File: config.mk
export PLATFORM = ihp-sg13g2
export DESIGN_NAME = synth_sequencer_flat
export DESIGN_NICKNAME = d
export VERILOG_FILES = /design/src/rtl/synth_sequencer_if.sv /design/src/rtl/synth_sequencer.sv /design/src/flat_wrapper.sv
export SDC_FILE = /design/constraint.sdc
export NUM_CORES = 1
export LEC_CHECK = 0
export BUFFER_PORTS_ARGS = -buffer_cell sg13g2_buf_1
export CAP_MARGIN = 20
export CORE_MARGIN = 20
export CORE_UTILIZATION = 61
export DETAILED_ROUTE_END_ITERATION = 6
export GPL_ROUTABILITY_DRIVEN = 0
export GPL_TIMING_DRIVEN = 0
export HOLD_SLACK_MARGIN = 0.12
export PLACE_DENSITY_LB_ADDON = 0.1
export SLEW_MARGIN = 15
export SYNTH_ARGS = -nofsm -noshare
export SYNTH_HDL_FRONTEND = slang
export SYNTH_SLANG_ARGS = --single-unit
File: constraint.sdc
create_clock -name clk -period 3.1 [get_ports clk]
set_clock_uncertainty 0.15 [all_clocks]
set_input_delay 0.465 -clock clk [delete_from_list [all_inputs] [get_ports clk]]
set_output_delay 0.465 -clock clk [all_outputs]
set_load 0.05 [all_outputs]
File: src/rtl/synth_sequencer_if.sv
// Register-port bundle between the event sequencer and its
// table memory / synth_interface targets.
interface synth_sequencer_if #(
    parameter int ADDR_W = 16
);
    logic [ADDR_W-1:0] mem_addr;
    logic              mem_ren;
    logic [31:0]       mem_rdata;
    logic              mem_ready;
    logic [3:0]        bus_addr;
    logic [31:0]       bus_data;
    logic              bus_wen;
    logic              bus_ren;
    logic              bus_ready;

    modport master (
        output mem_addr, mem_ren,
        output bus_addr, bus_data,
        output bus_wen, bus_ren,
        input  mem_rdata, mem_ready,
        input  bus_ready
    );

    modport slave (
        input  mem_addr, mem_ren,
        input  bus_addr, bus_data,
        input  bus_wen, bus_ren,
        output mem_rdata, mem_ready,
        output bus_ready
    );
endinterface

File: src/rtl/synth_sequencer.sv
// Event-table walker: fetch two-word events, wait tick delay,
// then write one voice register on the synth bus.
module synth_sequencer #(
    parameter int ADDR_W  = 16,
    parameter int TIMEOUT = 255
) (
    input  logic              clk,
    input  logic              rst,
    input  logic              start,
    input  logic              stop,
    input  logic [ADDR_W-1:0] base_addr,
    input  logic              tick,
    synth_sequencer_if.master sif,
    output logic              busy,
    output logic              done,
    output logic              err
);
    localparam int TW = $clog2(TIMEOUT + 1);

    typedef enum logic [2:0] {
        S_IDLE, S_RD0, S_GAP0, S_RD1,
        S_WAIT, S_WR, S_GAP1
    } state_t;

    state_t            r_state;
    state_t            w_next;
    logic [ADDR_W-1:0] r_ptr;
    logic [15:0]       r_delay;
    logic [3:0]        r_voice;
    logic              r_end;
    logic [31:0]       r_val;
    logic [15:0]       r_cnt;
    logic [TW-1:0]     r_to;
    logic              r_stop_pend;
    logic              r_done;
    logic              r_err;
    logic              w_req;
    logic              w_rd;
    logic              w_rdy;
    logic              w_tmo;
    logic              w_done;

    assign w_rd  = (r_state == S_RD0) || (r_state == S_RD1);
    assign w_req = w_rd || (r_state == S_WR);
    assign w_rdy = w_rd ? sif.mem_ready : sif.bus_ready;
    assign w_tmo = w_req && !w_rdy
                && (r_to == TW'(TIMEOUT - 1));

    always_comb begin
        w_next = r_state;
        w_done = 1'b0;
        unique case (r_state)
            S_IDLE: if (start && !stop) w_next = S_RD0;
            S_RD0: begin
                if (stop)               w_next = S_IDLE;
                else if (sif.mem_ready) w_next = S_GAP0;
                else if (w_tmo)         w_next = S_IDLE;
            end
            S_GAP0: w_next = stop ? S_IDLE : S_RD1;
            S_RD1: begin
                if (stop)               w_next = S_IDLE;
                else if (sif.mem_ready) w_next = S_WAIT;
                else if (w_tmo)         w_next = S_IDLE;
            end
            S_WAIT: begin
                if (stop)             w_next = S_IDLE;
                else if (r_cnt == '0) w_next = S_WR;
            end
            // An issued write is always carried to completion.
            S_WR: begin
                if (sif.bus_ready)
                    w_next = (r_stop_pend || stop) ? S_IDLE : S_GAP1;
                else if (w_tmo)
                    w_next = S_IDLE;
            end
            S_GAP1: begin
                if (stop || r_end) w_next = S_IDLE;
                else               w_next = S_RD0;
                w_done = r_end && !stop;
            end
            default: w_next = S_IDLE;
        endcase
    end

    always_ff @(posedge clk) begin
        if (!rst) begin
            r_state     <= S_IDLE;
            r_ptr       <= '0;
            r_delay     <= '0;
            r_voice     <= '0;
            r_end       <= 1'b0;
            r_val       <= '0;
            r_cnt       <= '0;
            r_to        <= '0;
            r_stop_pend <= 1'b0;
            r_done      <= 1'b0;
            r_err       <= 1'b0;
        end else begin
            r_state <= w_next;
            r_done  <= w_done;
            r_stop_pend <= (r_state == S_WR) && (w_next == S_WR)
                        && (r_stop_pend || stop);
            if (r_state == S_IDLE && w_next == S_RD0) begin
                r_ptr <= base_addr;
                r_err <= 1'b0;
            end
            if (w_tmo) r_err <= 1'b1;
            if (r_state == S_RD0 && w_next == S_GAP0) begin
                r_delay <= sif.mem_rdata[31:16];
                r_voice <= sif.mem_rdata[15:12];
                r_end   <= sif.mem_rdata[0];
                r_ptr   <= r_ptr + 1'b1;
            end
            if (r_state == S_RD1 && w_next == S_WAIT) begin
                r_val <= sif.mem_rdata;
                r_cnt <= r_delay;
                r_ptr <= r_ptr + 1'b1;
            end
            if (r_state == S_WAIT && tick && r_cnt != '0)
                r_cnt <= r_cnt - 1'b1;
            // Restart the ready watchdog on every state change.
            if (r_state != w_next) r_to <= '0;
            else if (w_req)        r_to <= r_to + 1'b1;
        end
    end

    assign sif.mem_ren  = w_rd;
    assign sif.mem_addr = w_rd ? r_ptr : '0;
    assign sif.bus_wen  = (r_state == S_WR);
    assign sif.bus_addr = sif.bus_wen ? r_voice : 4'd0;
    assign sif.bus_data = sif.bus_wen ? r_val : 32'd0;
    assign sif.bus_ren  = 1'b0;
    assign busy = (r_state != S_IDLE);
    assign done = r_done;
    assign err  = r_err;
endmodule

File: src/flat_wrapper.sv
// flat-port wrapper written by rule: the top's interface ports become plain ports
module synth_sequencer_flat 
#(
    parameter int ADDR_W  = 16,
    parameter int TIMEOUT = 255
)
  (clk, rst, start, stop, base_addr, tick, busy, done, err, sif_mem_addr, sif_mem_ren, sif_bus_addr, sif_bus_data, sif_bus_wen, sif_bus_ren, sif_mem_rdata, sif_mem_ready, sif_bus_ready);
  synth_sequencer_if #(.ADDR_W(ADDR_W)) sif_i ();
  input  logic clk;
  input  logic rst;
  input  logic start;
  input  logic stop;
  input  logic [ADDR_W-1:0] base_addr;
  input  logic tick;
  output logic busy;
  output logic done;
  output logic err;
  output wire logic [$bits(sif_i.mem_addr)-1:0] sif_mem_addr;
  output wire logic [$bits(sif_i.mem_ren)-1:0] sif_mem_ren;
  output wire logic [$bits(sif_i.bus_addr)-1:0] sif_bus_addr;
  output wire logic [$bits(sif_i.bus_data)-1:0] sif_bus_data;
  output wire logic [$bits(sif_i.bus_wen)-1:0] sif_bus_wen;
  output wire logic [$bits(sif_i.bus_ren)-1:0] sif_bus_ren;
  input wire logic [$bits(sif_i.mem_rdata)-1:0] sif_mem_rdata;
  input wire logic [$bits(sif_i.mem_ready)-1:0] sif_mem_ready;
  input wire logic [$bits(sif_i.bus_ready)-1:0] sif_bus_ready;
  assign sif_mem_addr = sif_i.mem_addr;
  assign sif_mem_ren = sif_i.mem_ren;
  assign sif_bus_addr = sif_i.bus_addr;
  assign sif_bus_data = sif_i.bus_data;
  assign sif_bus_wen = sif_i.bus_wen;
  assign sif_bus_ren = sif_i.bus_ren;
  assign sif_i.mem_rdata = sif_mem_rdata;
  assign sif_i.mem_ready = sif_mem_ready;
  assign sif_i.bus_ready = sif_bus_ready;
  synth_sequencer #(.ADDR_W(ADDR_W), .TIMEOUT(TIMEOUT)) u_core (.clk(clk), .rst(rst), .start(start), .stop(stop), .base_addr(base_addr), .tick(tick), .sif(sif_i), .busy(busy), .done(done), .err(err));
endmodule
File: ihp-sg13g2_excerpts/config.mk
# From ihp-sg13g2/config.mk (excerpt)
# The design's config.mk overrides what is set with ?=.
export DONT_USE_CELLS += \
sg13g2_lgcp_1 \
sg13g2_sighold \
sg13g2_slgcp_1 \
sg13g2_dfrbp_2
export IO_PLACER_V ?= Metal2
export IO_PLACER_H ?= Metal3
export CORE_MARGIN ?= 17.5
export PLACE_DENSITY ?= 0.65
export MIN_ROUTING_LAYER    ?= Metal2
export MAX_ROUTING_LAYER    ?= Metal5
File: ihp-sg13g2_excerpts/tech.lef
# From ihp-sg13g2/lef/sg13g2_tech.lef (excerpt)
LAYER Metal1
  TYPE ROUTING ;
  DIRECTION HORIZONTAL ;
  PITCH 0.42 ;
  WIDTH 0.16 ;
END Metal1
LAYER Metal2
  TYPE ROUTING ;
  DIRECTION VERTICAL ;
  PITCH 0.48 ;
  WIDTH 0.20 ;
END Metal2
LAYER Metal3
  TYPE ROUTING ;
  DIRECTION HORIZONTAL ;
  PITCH 0.42 ;
  WIDTH 0.20 ;
END Metal3
LAYER Metal4
  TYPE ROUTING ;
  DIRECTION VERTICAL ;
  PITCH 0.48 ;
  WIDTH 0.20 ;
END Metal4
LAYER Metal5
  TYPE ROUTING ;
  DIRECTION HORIZONTAL ;
  PITCH 0.42 ;
  WIDTH 0.20 ;
END Metal5
# From ihp-sg13g2/lef/sg13g2_stdcell.lef (excerpt)
SITE CoreSite
  CLASS CORE ;
  SIZE 0.48 BY 3.78 ;
END CoreSite
File: ihp-sg13g2_excerpts/setRC.tcl
# From ihp-sg13g2/setRC.tcl (excerpt)
# kohm/um and pF/um, for estimates until the routed wires are extracted.
set_layer_rc -layer Metal2 -resistance 2.53519E-03 -capacitance 1.69121E-04
set_layer_rc -layer Metal3 -resistance 1.54329E-03 -capacitance 1.82832E-04
set_layer_rc -layer Metal4 -resistance 6.31424E-04 -capacitance 1.66454E-04
set_layer_rc -layer Metal5 -resistance 6.84051E-04 -capacitance 8.57431E-05
set_wire_rc -signal -resistance 2.07259E-03 -capacitance 1.73072E-04
set_wire_rc -clock -resistance 2.48603E-03 -capacitance 1.44812E-04
File: ihp-sg13g2_excerpts/cells.lib
/* An excerpt, not the whole library; the values are those that the flow read. Cells: for some kinds
   of gate, the type with the most instances after synthesis (run 1). Some cells of the worst setup
   path after layout (run 1) are included. Some of that path's arcs have their delay table, with
   only the index points near the path's slews and loads. Other cells, attributes and tables are
   omitted. */
/* ihp-sg13g2/lib/sg13g2_stdcell_typ_1p20V_25C.lib */
library (sg13g2_stdcell_typ_1p20V_25C) {
  delay_model : table_lookup;
  capacitive_load_unit (1,pf);
  leakage_power_unit : "1pW";
  time_unit : "1ns";
  voltage_unit : "1V";
  nom_temperature : 25;
  nom_voltage : 1.2;
  operating_conditions (sg13g2_stdcell_typ_1p20V_25C) {
    process : 1;
    temperature : 25;
    voltage : 1.2;
  }
  lu_table_template (TIMING_DELAY_7x7ds1) {
    variable_1 : input_net_transition;
    variable_2 : total_output_net_capacitance;
  }
  cell (sg13g2_and2_1) {
    area : 9.072;
    cell_leakage_power : 137.61;
    pin (X) {
      direction : "output";
      function : "(A*B)";
      max_capacitance : 0.3;
      timing () {
        related_pin : "B";
        timing_sense : positive_unate;
        timing_type : combinational;
        cell_rise (TIMING_DELAY_7x7ds1) {
          index_1 ("0.0966, 0.174, 0.3294, 0.6408");
          index_2 ("0.001, 0.0234");
          values ( \
            "0.101782, 0.171414", \
            "0.12286, 0.19369", \
            "0.153264, 0.226618", \
            "0.194895, 0.275986" \
          );
        }
      }
    }
    pin (A) {
      direction : "input";
      capacitance : 0.00254256;
      rise_capacitance : 0.00254437;
      fall_capacitance : 0.00254074;
    }
    pin (B) {
      direction : "input";
      capacitance : 0.00253612;
      rise_capacitance : 0.0025895;
      fall_capacitance : 0.00248274;
    }
  }
  cell (sg13g2_buf_1) {
    area : 7.2576;
    pin (X) {
      direction : "output";
      function : "A";
      max_capacitance : 0.3;
      timing () {
        related_pin : "A";
        timing_sense : positive_unate;
        timing_type : combinational;
        cell_fall (TIMING_DELAY_7x7ds1) {
          index_1 ("0.0186, 0.0966");
          index_2 ("0.0234, 0.039");
          values ( \
            "0.107891, 0.142774", \
            "0.142136, 0.177085" \
          );
        }
      }
    }
    pin (A) {
      direction : "input";
      capacitance : 0.00226339;
      rise_capacitance : 0.00229273;
      fall_capacitance : 0.00223405;
    }
  }
  cell (sg13g2_dfrbpq_1) {
    area : 48.9888;
    cell_leakage_power : 510.516;
    pin (Q) {
      direction : "output";
      function : "IQ";
      max_capacitance : 0.3;
      timing () {
        related_pin : "CLK";
        timing_sense : non_unate;
        timing_type : rising_edge;
        cell_fall (TIMING_DELAY_7x7ds1) {
          index_1 ("0.0186, 0.0966");
          index_2 ("0.001, 0.0234");
          values ( \
            "0.154285, 0.209118", \
            "0.191894, 0.246853" \
          );
        }
      }
    }
    pin (CLK) {
      direction : "input";
      capacitance : 0.00276968;
      rise_capacitance : 0.00296935;
      fall_capacitance : 0.00253673;
    }
    pin (D) {
      direction : "input";
      capacitance : 0.00141962;
      rise_capacitance : 0.00140953;
      fall_capacitance : 0.00142972;
    }
    pin (RESET_B) {
      direction : "input";
      capacitance : 0.00508666;
      rise_capacitance : 0.00509659;
      fall_capacitance : 0.00507838;
    }
    ff (IQ,IQN) {
      clear : "RESET_B'";
      clocked_on : "CLK";
      next_state : "D";
    }
  }
  cell (sg13g2_nand2_1) {
    area : 7.2576;
    cell_leakage_power : 81.2456;
    pin (Y) {
      direction : "output";
      function : "!(A*B)";
      max_capacitance : 0.3;
    }
    pin (A) {
      direction : "input";
      capacitance : 0.00288593;
      rise_capacitance : 0.00292764;
      fall_capacitance : 0.00284422;
    }
    pin (B) {
      direction : "input";
      capacitance : 0.00297812;
      rise_capacitance : 0.00309603;
      fall_capacitance : 0.0028602;
    }
  }
  cell (sg13g2_nor2b_1) {
    area : 9.072;
    pin (Y) {
      direction : "output";
      function : "!(A+!B_N)";
      max_capacitance : 0.3;
      timing () {
        related_pin : "A";
        timing_sense : negative_unate;
        timing_type : combinational;
        cell_rise (TIMING_DELAY_7x7ds1) {
          index_1 ("0.0186, 0.0966, 0.174, 0.3294");
          index_2 ("0.001, 0.0234, 0.039");
          values ( \
            "0.035322, 0.168088, 0.258256", \
            "0.0582541, 0.20336, 0.293643", \
            "0.0706163, 0.236802, 0.328509", \
            "0.0874777, 0.29499, 0.396034" \
          );
        }
      }
    }
    pin (A) {
      direction : "input";
      capacitance : 0.00292348;
      rise_capacitance : 0.00299738;
      fall_capacitance : 0.00284958;
    }
    pin (B_N) {
      direction : "input";
      capacitance : 0.00226593;
      rise_capacitance : 0.00229613;
      fall_capacitance : 0.00223574;
    }
  }
}
* Word-level counts from Yosys, hierarchy flattened *
Index checks and enable logic that the tools add are counted.

cells by class
  add/subtract/negate cells = 3
  equality and inequality tests = 12
  muxes and demuxes = 24
  bitwise operators = 1
  reductions and logical operators = 26

operator list
  operator                                                               number
  16-bit 2-to-1 mux                                                      6
  32-bit 2-to-1 mux                                                      1
  3-bit 2-to-1 mux                                                       10
  3-bit case mux with 7 select lines                                     1
  16-bit by 1-bit adder with 16-bit output (second input constant)       1
  16-bit logical NOT                                                     1
  16-bit nonzero test                                                    1
  16-bit by 1-bit subtractor with 16-bit output (second input constant)  1
  3-bit == test (second input constant)                                  5
  1-bit logical AND                                                      11
  3-bit by 2-bit == test with 1-bit output (second input constant)       3
  8-bit by 1-bit adder with 8-bit output (second input constant)         1
  8-bit == test (second input constant)                                  1
  3-bit by 1-bit == test with 1-bit output (second input constant)       2
  3-bit nonzero test                                                     2
  1-bit logical OR                                                       4
  1-bit 2-to-1 mux                                                       4
  4-bit 2-to-1 mux                                                       1
  2-bit nonzero test                                                     2
  3-bit logical NOT                                                      1
  3-bit inequality test                                                  1
  1-bit logical NOT                                                      2
  2-bit 2-to-1 mux                                                       1
  2-bit AND reduction                                                    1
  2 further kinds                                                        2

storage, ports and cells
  flip-flop bits (word level) = 99
  output and inout port bits = 58

* Depth between registers and ports, before layout *
Gate-level depths: netlist (run 1).

  depth in word-level cells = 15
  mapped depth = 9
  mapped depth without buffers = 5

* Worst setup path before layout (run 1) *
Ideal clock, no wire load.

  path type = register -> output
  start point = register u_core.r_state[2]
  end point = output sif_mem_addr[10]
  data arrival time = 1.167 ns
  setup slack = 1.318 ns
  cell stages (with the launch flop) = 7
  buffers on the path = 4
  cell sequence = dfrbpq_1 buf_8 buf_8 nor2b_1 buf_1 buf_1 and2_1

on the way
  cells in the longest elaborated chain, start to end = 3

ends and longest elaborated chain
  item                                                                                                  line                    source
  start: declaration                                                                                    synth_sequencer.sv:25   state_t r_state;
  start signal: assignment                                                                              synth_sequencer.sv:99   r_state <= w_next;
  3-bit by 1-bit == test with 1-bit output or 3-bit by 2-bit == test with 1-bit output (tied branches)  synth_sequencer.sv:43   assign w_rd = (r_state == S_RD0) || (r_state == S_RD1);
  1-bit logical OR *                                                                                    synth_sequencer.sv:43
  via sif_mem_ren                                                                                       flat_wrapper.sv:19      output wire logic [$bits(sif_i.mem_ren)-1:0] sif_mem_ren;
  16-bit 2-to-1 mux *                                                                                   synth_sequencer.sv:128  assign sif.mem_addr = w_rd ? r_ptr : '0;
  end: declaration                                                                                      flat_wrapper.sv:18      output wire logic [$bits(sif_i.mem_addr)-1:0] sif_mem_addr;

Mark *: on every way through the listed nets, which the timed path passes. The rest lies on a longest branch.

* Final worst setup path (run 1) *
  start point = register u_core.r_state[1]
  end point = output sif_bus_data[21]

on the way
  cells in the longest elaborated chain, start to end = 2

ends and longest elaborated chain
  item               line                    source
  3-bit == test      synth_sequencer.sv:129  assign sif.bus_wen = (r_state == S_WR);
  32-bit 2-to-1 mux  synth_sequencer.sv:131  assign sif.bus_data = sif.bus_wen ? r_val : 32'd0;
  end: declaration   flat_wrapper.sv:21      output wire logic [$bits(sif_i.bus_data)-1:0] sif_bus_data;

Every way passes these cells.

* Cells and area after synthesis (run 1), for the excerpt's cell types *
instances and area
  cell type         number  area of all instances (um^2)
  nand2_1           102     740.3
  dfrbpq_1          99      4849.9
  and2_1            88      798.3
  buf_1             41      297.6
  nor2b_1           5       45.4
  other types (28)  318     3535.7
  total             653     10267.1

* Slew, load and delay along the final worst setup path (run 1) *
Extracted parasitics: loads include the wires, and delays are computed at the effective capacitance, not at the whole load.

start of the path
  path type = register -> output
  clock arrival at the launching flip-flop = 0.3325 ns

arc by arc
  cell type  arc       edges         input wire delay (ns)  input transition (ns)  load (pF)  cell delay (ns)
  dfrbpq_1   CLK to Q  rise to fall  0.0000                 0.0365                 0.0089     0.1822
  buf_2      A to X    fall to fall  0.0001                 0.0361                 0.0124     0.0846
  buf_1      A to X    fall to fall  0.0000                 0.0317                 0.0387     0.1477
  nor2b_1    A to Y    fall to rise  0.0002                 0.1247                 0.0232     0.2141
  and2_1     B to X    rise to rise  0.0003                 0.2095                 0.0033     0.1371
  buf_1      A to X    rise to rise  0.0000                 0.0321                 0.0231     0.1201
  buf_2      A to X    rise to rise  0.0004                 0.1007                 0.0193     0.1232
  buf_1      A to X    rise to rise  0.0002                 0.0515                 0.0409     0.1781
  buf_1      A to X    rise to rise  0.0009                 0.1717                 0.0146     0.1438
  buf_1      A to X    rise to rise  0.0002                 0.0703                 0.0364     0.1737
  and2_1     B to X    rise to rise  0.0004                 0.1536                 0.0061     0.1333
  buf_1      A to X    rise to rise  0.0001                 0.0399                 0.0529     0.2063

end of the path
  data arrival time = 2.1802 ns
  required time = 2.4850 ns
  setup slack = 0.3048 ns

==> impl_metrics.py, run 1 <==
metrics = {
    "critical_path": {
        "arrival_ns": 2.18,
        "path_max_fanout": 8,
        "path_buf_inv": 8,
        "cp-end-kind": "primary output",
        "cpPeakStageDelay_ns": 0.21,
        "cp_top_family": "buffers and inverters",
        "crit_chain": "buf_2 > buf_1 > nor2b_1 > and2_1 > buf_1 > buf_2 > buf_1 > buf_1 > buf_1 > and2_1 > buf_1",
        "slowest_stage": "nor2b_1",
        "cp.required_ns": 2.48,
        "criticalPathCategory": "reg2out",
        "cp-start-kind": "register",
        "crit_top_cell": "buf_1",
    },
    "yosys": {
        "syn_inst": 653,
        "yosysSeqAreaShare": 0.472,
        "yosysTopAreaCellShare": 0.472,
        "synthTopCellsByCount": "nand2_1, dfrbpq_1, and2_1, a21oi_1, buf_1",
        "synth_area_um2": 10300,
        "yosysUniqueCellTypes": 33,
        "ys_top_cells_by_area": "dfrbpq_1, and2_1, nand2_1",
        "ys.flop_type": "dfrbpq_1",
        "yosysMostFrequentCell": "nand2_1",
        "yosysWarnings": 1,
        "synth_seq_cells": 99,
        "postSynthAreaPerCell_um2": 15.7,
        "synth_top_area_cell": "dfrbpq_1",
    },
    "routing": {
        "wl_per_cell_um": 24.1,
        "wl_metal4_um": 1010,
        "ant_nets": 0,
        "wl_metal3_um": 9250,
        "vias": 5358,
        "via_per_inst": 5.76,
        "route.detailed.drc": 0,
        "metal2Wirelength_um": 12100,
        "dr.first_iter.drc_count": 250,
        "wirelength_um": 22400,
        "firstDrtPassIters": 4,
    },
    "timing": {
        "fin_crit_ns": 2.80,
        "setup_violations": 0,
        "drv_fanout": 1,
        "hold_viol_final": 0,
        "fmax_mhz": 358,
        "rsz0062_at_grt": "no",
        "maxSlewViolCount": 0,
        "tightestPinTransition_ns": 0.303,
        "fin_tns_setup_ns": 0,
        "max_slew_margin": 0.879,
        "fin_crit_sh": 0.902,
    },
    "clock_network": {
        "cts_root_buffer": "buf_4",
        "path_clk_slew_ns": 0.04,
        "cts_tree": "built",
        "clock_latency_ns": 0.34,
        "cts_buffers": 17,
        "clk_path_buf_depth": 2,
        "htreeDepth": 4,
        "post-cts-setup-buffer-count": 0,
        "cts_sinks": 99,
    },
    "final_layout": {
        "multi_input_area_um2": 4790,
        "nets": 975,
        "final-seq-area_um2": 4850,
        "diodes": 0,
        "syn2layout_area_growth_pct": 22.1,
        "n_fill_cell": 731,
        "drive_gt1_frac": 0.0408,
    },
    "global_routing": {
        "grt_pass1_wl_um": 34800,
        "grt_max_degree": 17,
        "antenna_found_initial": 0,
        "grt_pass1_vias": 5242,
        "grt_util_all_layers": 0.106,
        "grt_overflow": 0,
    },
    "floorplan": {
        "core_area_um2": 16100,
        "n_tap_cell": 0,
        "die_y_um": 170,
        "io_pins": 113,
        "dieArea_um2": 28800,
        "die_w_um": 170,
        "rows": 33,
        "initial_core_util": 0.637,
    },
    "pwr": {
        "p_per_area_nw_per_um2": 210,
        "leakage_nw": 282,
        "peakVddDrop_v": 0.00421,
        "power.total_mw": 2.63,
    },
    "flow_run": {
        "cap_viol_max_count": 0,
    },
    "placed_design": {
        "dp_hpwl_um": 18300,
        "io_buffer_count": 107,
    },
    "hold_path": {
        "hold_path_class": "in2reg",
    },
    "status": {
        "violations": "max-fanout violations",
        "outcome": "complete, but fails checks",
    },
}
stage by stage:
stage | setup WS [ns] | hold slack [ns] | cells | util | cell area, um^2
2_1_floorplan | 1.32 | 0.116 | 751 | - | 11000
3_3_place_gp | 1.08 | 0.134 | 858 | 0.730 | 11800
3_5_place_dp | 0.671 | 0.140 | 900 | 0.749 | 12100
4_1_cts | 0.296 | 0.132 | 930 | 0.778 | 12500
5_1_grt | 0.122 | 0.130 | 931 | 0.779 | 12500
6_report | 0.305 | 0.144 | 931 | 0.779 | 12500
placed cells by master, fill, tap and decap left out, types with 13 or more instances in the layout:
| cell | count |
|---|---|
| buf_1 | 190 |
| nand2_1 | 102 |
| dfrbpq_1 | 99 |
| tiehi | 99 |
| and2_1 | 88 |
| a21oi_1 | 61 |
| mux2_1 | 37 |
| nor2_1 | 32 |
| inv_1 | 25 |
| nand3_1 | 25 |
| buf_8 | 20 |
| and3_1 | 18 |
| nor3_1 | 17 |
| a22oi_1 | 15 |
| nor4_1 | 13 |
report_power, final:
part           internal, mW  total, mW  switching (mW)
Clock                 0.402      0.731           0.328
Sequential             1.75       1.75         0.00901
Combinational        0.0542      0.143          0.0885
Total                  2.20       2.63           0.426
final timing paths:
check | startpoint | to | slack (ns) | cells after the start
setup reg to reg | u_core.r_to[1] | u_core.r_to[7] | 1.19 | 8
hold reg to reg | u_core.r_val[15] | u_core.r_val[15] | 0.15 | 2
hold / removal | sif_mem_rdata[9] | u_core.r_val[9] | 0.14 | 3
setup / recovery | u_core.r_state[1] | sif_bus_data[21] | 0.30 | 11
sequential cells by signal, indices dropped and copies added, names as in the netlist:
name / cells
u_core.done: 1
u_core.r_cnt: 16
u_core.r_end: 1
u_core.err: 1
u_core.r_val: 32
u_core.r_voice: 4
u_core.r_state: 3
u_core.r_ptr: 16
u_core.r_to: 8
u_core.r_delay: 16
u_core.r_stop_pend: 1
cells by family after synthesis:
kind of cell    share of synthesized area
xor+xnor                           0.0127
flops                               0.472
buf+inv                            0.0594
compound gates                      0.101
simple gates                        0.288
other cells                       0.00141
mux                                0.0654
metal layers:
metal | track usage | share of wire | vias to the layer above
Metal1 | - | - | 2747
Metal2 | 0.287 | 0.54 | 2429
Metal3 | 0.152 | 0.41 | 182
Metal4 | 0.00160 | 0.045 | 0
Metal5 | 0 | 0 | -
cell type report:
type                       instances  area share
sequential                        99       0.387
multi-input combinational        480       0.382
timing repair buffer             150      0.0875
tie                              100      0.0579
buffer                            60      0.0434
clock buffer                      17      0.0313
clock inverter                    13     0.00564
inverter                          12     0.00521
timing repair:
item | 4_1_cts | 5_1_grt
endpoints found under the hold margin | 0 | 1
gates resized for setup | 0 | 0
hold buffers | 0 | 1
worst register-to-register path, stage by stage, from the launching register on:
cell,delay [ns]
dfrbpq_1,0.23
nand4_1,0.25
or4_1,0.25
buf_4,0.09
a22oi_1,0.12
and4_1,0.19
buf_8,0.08
buf_1,0.22
mux2_1,0.22
Power figures use the tool's default switching activity.
==> run 2, diff against run 1 <==
CELL_PAD_IN_SITES_DETAIL_PLACEMENT = 1   (was not set)
CELL_PAD_IN_SITES_GLOBAL_PLACEMENT = 2   (was not set)
CORE_UTILIZATION = 40   (was 61)
SETUP_SLACK_MARGIN = 0.5   (was not set)
==> run 2 against run 1 <==
  * The run still ends with max-fanout violations unresolved
  * Global-route usage down 1.8 points
  * Sequential power about the same
  * First-iteration DRC count down 1.2%
  * Core utilization down 26 points
  * Worst hold slack better by 0.0011 ns
  * Fmax up 15%
  * Combinational power about the same
  * Via count down 3.2%
  * Sequential cell count unchanged
  * Final cell count down 0.11%
  * Final area up 3.1%
  * Largest cell class unchanged
==> impl_metrics.py, run 2 (synthesis gave the netlist of run 1 again) <==
metrics = {
    "critical_path": {
        "criticalPathCategory": "reg2out",
        "cpPeakStageDelay_ns": 0.18,
        "slowest_stage": "dfrbpq_1",
        "crit_chain": "buf_2 > buf_2 > nor2b_2 > and2_1 > buf_1 > buf_2 > buf_2 > buf_1 > buf_2 > and2_1 > buf_2",
        "timing.rr.end": "u_core.r_to[0]",
        "cp-end-kind": "primary output",
        "reg2reg_slack_ns": 1.15,
        "r2r-start": "u_core.r_to[1]",
        "cp-start-kind": "register",
        "arrival_ns": 1.82,
        "path_max_fanout": 8,
        "crit_top_cell": "buf_2",
        "cp.required_ns": 2.48,
        "ff2ff_path_depth": 8,
    },
    "pwr": {
        "swShare": 0.163,
        "p_seq_frac": 0.568,
        "power.total_mw": 3.09,
        "p_per_area_nw_per_um2": 239,
        "p_sw_uw": 504,
        "cellInternalPower_mw": 2.59,
        "leakage_nw": 709,
        "pwr-share-comb": 0.047,
        "p_clk_frac": 0.385,
        "peakVddDrop_v": 0.00989,
    },
    "hold_path": {
        "hold_path_class": "reg2reg",
        "hold_start": "u_core.r_val[15]",
        "min_to": "u_core.r_val[15]",
        "min_delay_path_depth": 2,
    },
    "routing": {
        "wl_per_cell_um": 27.5,
        "dr.first_iter.drc_count": 247,
        "via_per_inst": 5.58,
        "firstDrtPassIters": 4,
        "ant_nets": 0,
        "vias": 5185,
        "wirelength_um": 25500,
        "route.detailed.drc": 0,
    },
    "final_layout": {
        "mostFrequentLayoutCells": "buf_1, nand2_1, dfrbpq_1, tiehi, and2_1",
        "regMostFlops": "u_core.r_val",
        "nets": 974,
        "finalNonFillerCells": 930,
        "syn2layout_area_growth_pct": 25.9,
        "final_area_um2": 12900,
        "diodes": 0,
        "layout.cells.most_common": "buf_1",
        "final_util": 0.522,
        "drive_gt1_frac": 0.0613,
        "largest_reg_flops": 32,
    },
    "floorplan": {
        "initial_core_util": 0.414,
        "n_tap_cell": 0,
        "die_w_um": 200,
        "rows": 41,
        "dieArea_um2": 40100,
        "core_area_um2": 24800,
        "die_y_um": 200,
        "io_pins": 113,
    },
    "clock_network": {
        "clk_path_buf_depth": 2,
        "post-cts-setup-buffer-count": 0,
        "cts_root_buffer": "buf_8",
        "clock_latency_ns": 0.30,
        "htreeDepth": 4,
        "cts.hold.buffers_added": 0,
        "cts_sinks": 99,
        "cts_buffers": 17,
        "cts_tree": "built",
        "path_clk_slew_ns": 0.03,
    },
    "placed_design": {
        "dp_hpwl_um": 21000,
        "io_buffer_count": 107,
        "dp_cells": 900,
        "preCtsSetupSlack_ns": 0.611,
        "dpl_cell_area_um2": 12100,
    },
    "timing": {
        "rsz0062_at_grt": "no",
        "max_slew_margin": 0.866,
        "fin_tns_setup_ns": 0,
        "drv_fanout": 1,
        "fin_crit_sh": 0.784,
        "hold_viol_final": 0,
        "fin_crit_ns": 2.43,
        "setup_ws_ns": 0.669,
        "timing.hold.ws_ns": 0.145,
        "maxSlewViolCount": 0,
        "setup_violations": 0,
        "fmax_mhz": 411,
        "tightestPinTransition_ns": 0.337,
    },
    "global_routing": {
        "grt_overflow": 0,
        "antenna_found_initial": 0,
        "grt_pass1_vias": 5600,
        "grt_util_all_layers": 0.0877,
        "grt_pass1_wl_um": 39400,
        "grt_max_degree": 17,
    },
    "flow_run": {
        "cap_viol_max_count": 0,
    },
    "status": {
        "violations": "max-fanout violations",
        "outcome": "complete, but fails checks",
    },
}
[run 2: area by class of cell]
type,instances,area [um^2]
Clock buffer,17,749
Multi-Input combinational cell,480,4800
Sequential cell,99,4850
Inverter,12,65.3
Fill cell,1754,11800
Tie cell,100,726
Clock inverter,13,70.8
Buffer,60,544
Timing Repair Buffer,149,1120
[run 2: metal layers]
metal	global-route usage	wire (um)	vias to the layer above
Metal1	-	-	2748
Metal4	0	455	0
Metal5	0	0	-
Metal3	0.127	10500	74
Metal2	0.236	14600	2363
[run 2: repair_timing]
item                                    CTS  global route
endpoints found under the setup margin   10            16
gates resized for setup                  11            10
pin swaps                                 0             0
[run 2: power by group through the flow]
stage	combinational (mW)	clock [mW]	sequential, mW
floorplan	0.0905	0	1.77
global placement	0.130	0	1.77
detailed placement	0.142	0	1.77
CTS	0.143	1.22	1.76
global route	0.162	1.26	1.76
finish	0.145	1.19	1.76
[run 2: worst max-delay path by stage]
stage | startpoint | to | slack, ns
2_1_floorplan | u_core.r_state[2] | sif_mem_addr[10] | 1.32
3_3_place_gp | u_core.r_state[1] | sif_bus_data[22] | 1.02
3_5_place_dp | u_core.r_state[1] | sif_bus_data[16] | 0.61
4_1_cts | u_core.r_state[2] | sif_mem_addr[13] | 0.54
5_1_grt | u_core.r_state[1] | sif_bus_data[24] | 0.51
6_report | u_core.r_state[1] | sif_bus_data[24] | 0.67
[run 2: critical path: cells and delay by family (launching register included)]
family                 cells  cell delay, ns
flip-flops                 1            0.18
AND/OR/NAND/NOR            3            0.32
buffers and inverters      8            1.01
==> run 3, diff against run 2 <==
CORE_UTILIZATION = 37   (was 40)
clock period = 2.3 ns   (was 3.1 ns; I/O delays follow)
==> run 3 against run 2 <==
  * The run still ends with max-fanout violations unresolved
  * First-iteration DRC count is 25% higher
  * Register-to-register slack got worse by 0.70 ns
  * Worst setup slack got worse by 0.22 ns
  * Core utilization up 3.7 points
  * Non-clock buffer count up 78
  * Combinational power increased by 90%
==> impl_metrics.py, run 3 (synthesis gave the netlist of run 1 again) <==
metrics = {
    "status": {
        "outcome": "complete, but fails checks",
        "violations": "max-fanout violations",
    },
    "routing": {
        "route.detailed.drc": 0,
        "dr.first_iter.drc_count": 308,
        "wirelength_um": 27800,
        "firstDrtPassIters": 4,
        "wl_per_cell_um": 27.6,
        "vias": 5510,
        "ant_nets": 0,
        "via_per_inst": 5.47,
    },
    "global_routing": {
        "grt_max_degree": 17,
        "grt_util_all_layers": 0.0865,
        "grt_overflow": 0,
        "grt_pass1_wl_um": 41500,
        "antenna_found_initial": 0,
        "grt_pass1_vias": 5959,
    },
    "clock_network": {
        "cts_buffers": 17,
        "cts_tree": "built",
        "clk_path_buf_depth": 2,
        "cts_root_buffer": "buf_8",
        "htreeDepth": 4,
        "clock_latency_ns": 0.31,
        "path_clk_slew_ns": 0.03,
        "cts_sinks": 99,
    },
    "pwr": {
        "swShare": 0.164,
        "p_seq_frac": 0.557,
        "peakVddDrop_v": 0.0111,
        "pwr-share-comb": 0.065,
        "leakage_nw": 765,
        "p_clk_frac": 0.378,
        "cellInternalPower_mw": 3.55,
        "p_sw_uw": 699,
        "p_per_area_nw_per_um2": 282,
    },
    "final_layout": {
        "mostFrequentLayoutCells": "buf_1, nand2_1, tiehi",
        "final_area_um2": 15100,
        "layout.cells.most_common": "buf_1",
        "multi_input_area_um2": 4830,
        "final-seq-area_um2": 4850,
        "regMostFlops": "u_core.r_val",
        "diodes": 0,
        "nets": 1052,
        "drive_gt1_frac": 0.121,
        "finalNonFillerCells": 1008,
        "n_fill_cell": 1809,
        "syn2layout_area_growth_pct": 46.9,
        "largest_reg_flops": 32,
    },
    "critical_path": {
        "crit_chain": "buf_8 > buf_16 > buf_1 > nor4_1 > and2_1 > buf_2 > buf_2 > buf_1 > a221oi_1 > nor2_1",
        "path_max_fanout": 8,
        "cp-startpoint": "u_core.r_state[1]",
        "crit_cells": 10,
        "ff2ff_path_depth": 10,
        "cp-end-kind": "register",
        "slowest_stage": "nor4_1",
        "arrival_ns": 1.86,
        "cp_top_family": "buffers and inverters",
        "critPathCapture": "u_core.r_ptr[4]",
        "cpPeakStageDelay_ns": 0.29,
        "path_buf_inv": 6,
        "criticalPathCategory": "reg2reg",
        "cp-start-kind": "register",
        "reg2reg_slack_ns": 0.45,
        "r2r-start": "u_core.r_state[1]",
        "timing.rr.end": "u_core.r_ptr[4]",
        "cp.required_ns": 2.32,
    },
    "floorplan": {
        "die_y_um": 207,
        "rows": 43,
        "dieArea_um2": 42700,
        "die_w_um": 207,
        "core_area_um2": 27000,
        "io_pins": 113,
        "n_tap_cell": 0,
        "initial_core_util": 0.380,
    },
    "timing": {
        "fin_crit_sh": 0.803,
        "rsz0062_at_grt": "yes",
        "fmax_mhz": 542,
        "max_slew_margin": 0.861,
        "hold_viol_final": 0,
        "maxSlewViolCount": 0,
        "drv_fanout": 1,
        "setup_ws_ns": 0.454,
        "setup_violations": 0,
        "tightestPinTransition_ns": 0.349,
        "fin_crit_ns": 1.85,
    },
    "placed_design": {
        "dp_hpwl_um": 20700,
        "preCtsSetupSlack_ns": -0.0358,
        "dp_cells": 900,
        "io_buffer_count": 107,
        "dpl_cell_area_um2": 12100,
    },
    "hold_path": {
        "hold_path_class": "in2reg",
    },
    "flow_run": {
        "cap_viol_max_count": 0,
    },
}
==> run 3: per-layer routing <==
layer | share of wire | track usage | wire length, um
Metal5 | 0 | 0 | 0
Metal4 | 0.017 | 0 | 464
Metal3 | 0.40 | 0.128 | 11200
Metal2 | 0.58 | 0.230 | 16100
==> run 3: worst min-delay path by stage <==
stage | depth (start not counted) | from | to
after floorplan | 2 | u_core.r_end | u_core.done
after global placement | 2 | u_core.r_val[3] | u_core.r_val[3]
after detailed placement | 2 | u_core.r_val[12] | u_core.r_val[12]
after CTS | 3 | base_addr[4] | u_core.r_ptr[4]
after global routing | 3 | base_addr[4] | u_core.r_ptr[4]
final | 3 | base_addr[2] | u_core.r_ptr[2]
==> run 3: layout make-up <==
class                   instances  share of cell area
clock buffers                  17              0.0497
tie cells                     100              0.0481
inverters                      12             0.00433
flip-flops and latches         99               0.322
multi-input cells             480               0.320
plain buffers                  60              0.0490
repair buffers                227               0.202
clock inverters                13             0.00469
==> run 3: per-stage QoR <==
stage	total power [mW]	TNS, ns	utilization	hold WS, ns
floorplan	2.51	0	-	0.116
global placement	2.57	0	0.435	0.134
detailed placement	2.58	-0.203	0.447	0.137
CTS	4.27	0	0.541	0.123
global route	4.39	0	0.559	0.136
finish	4.25	0	0.559	0.141
==> run 3: power by group through the flow <==
stage | logic (mW) | clock network [mW] | registers, mW
3_5_place_dp | 0.191 | 0 | 2.39
3_3_place_gp | 0.177 | 0 | 2.39
4_1_cts | 0.256 | 1.65 | 2.37
6_report | 0.275 | 1.61 | 2.37
5_1_grt | 0.302 | 1.72 | 2.37
2_1_floorplan | 0.122 | 0 | 2.39
==> run 3: worst min-delay path: stages <==
cell     delay [ns]
buf_1          0.06
a22oi_1        0.08
a21oi_1        0.06
==> run 3: timing repair <==
item	in CTS	in global routing
hold buffers	48	0
gates cloned	0	0
pin swaps	5	2
resized for setup	150	52
setup buffers	13	17
hold endpoints to repair	47	0
setup endpoints to repair	81	105
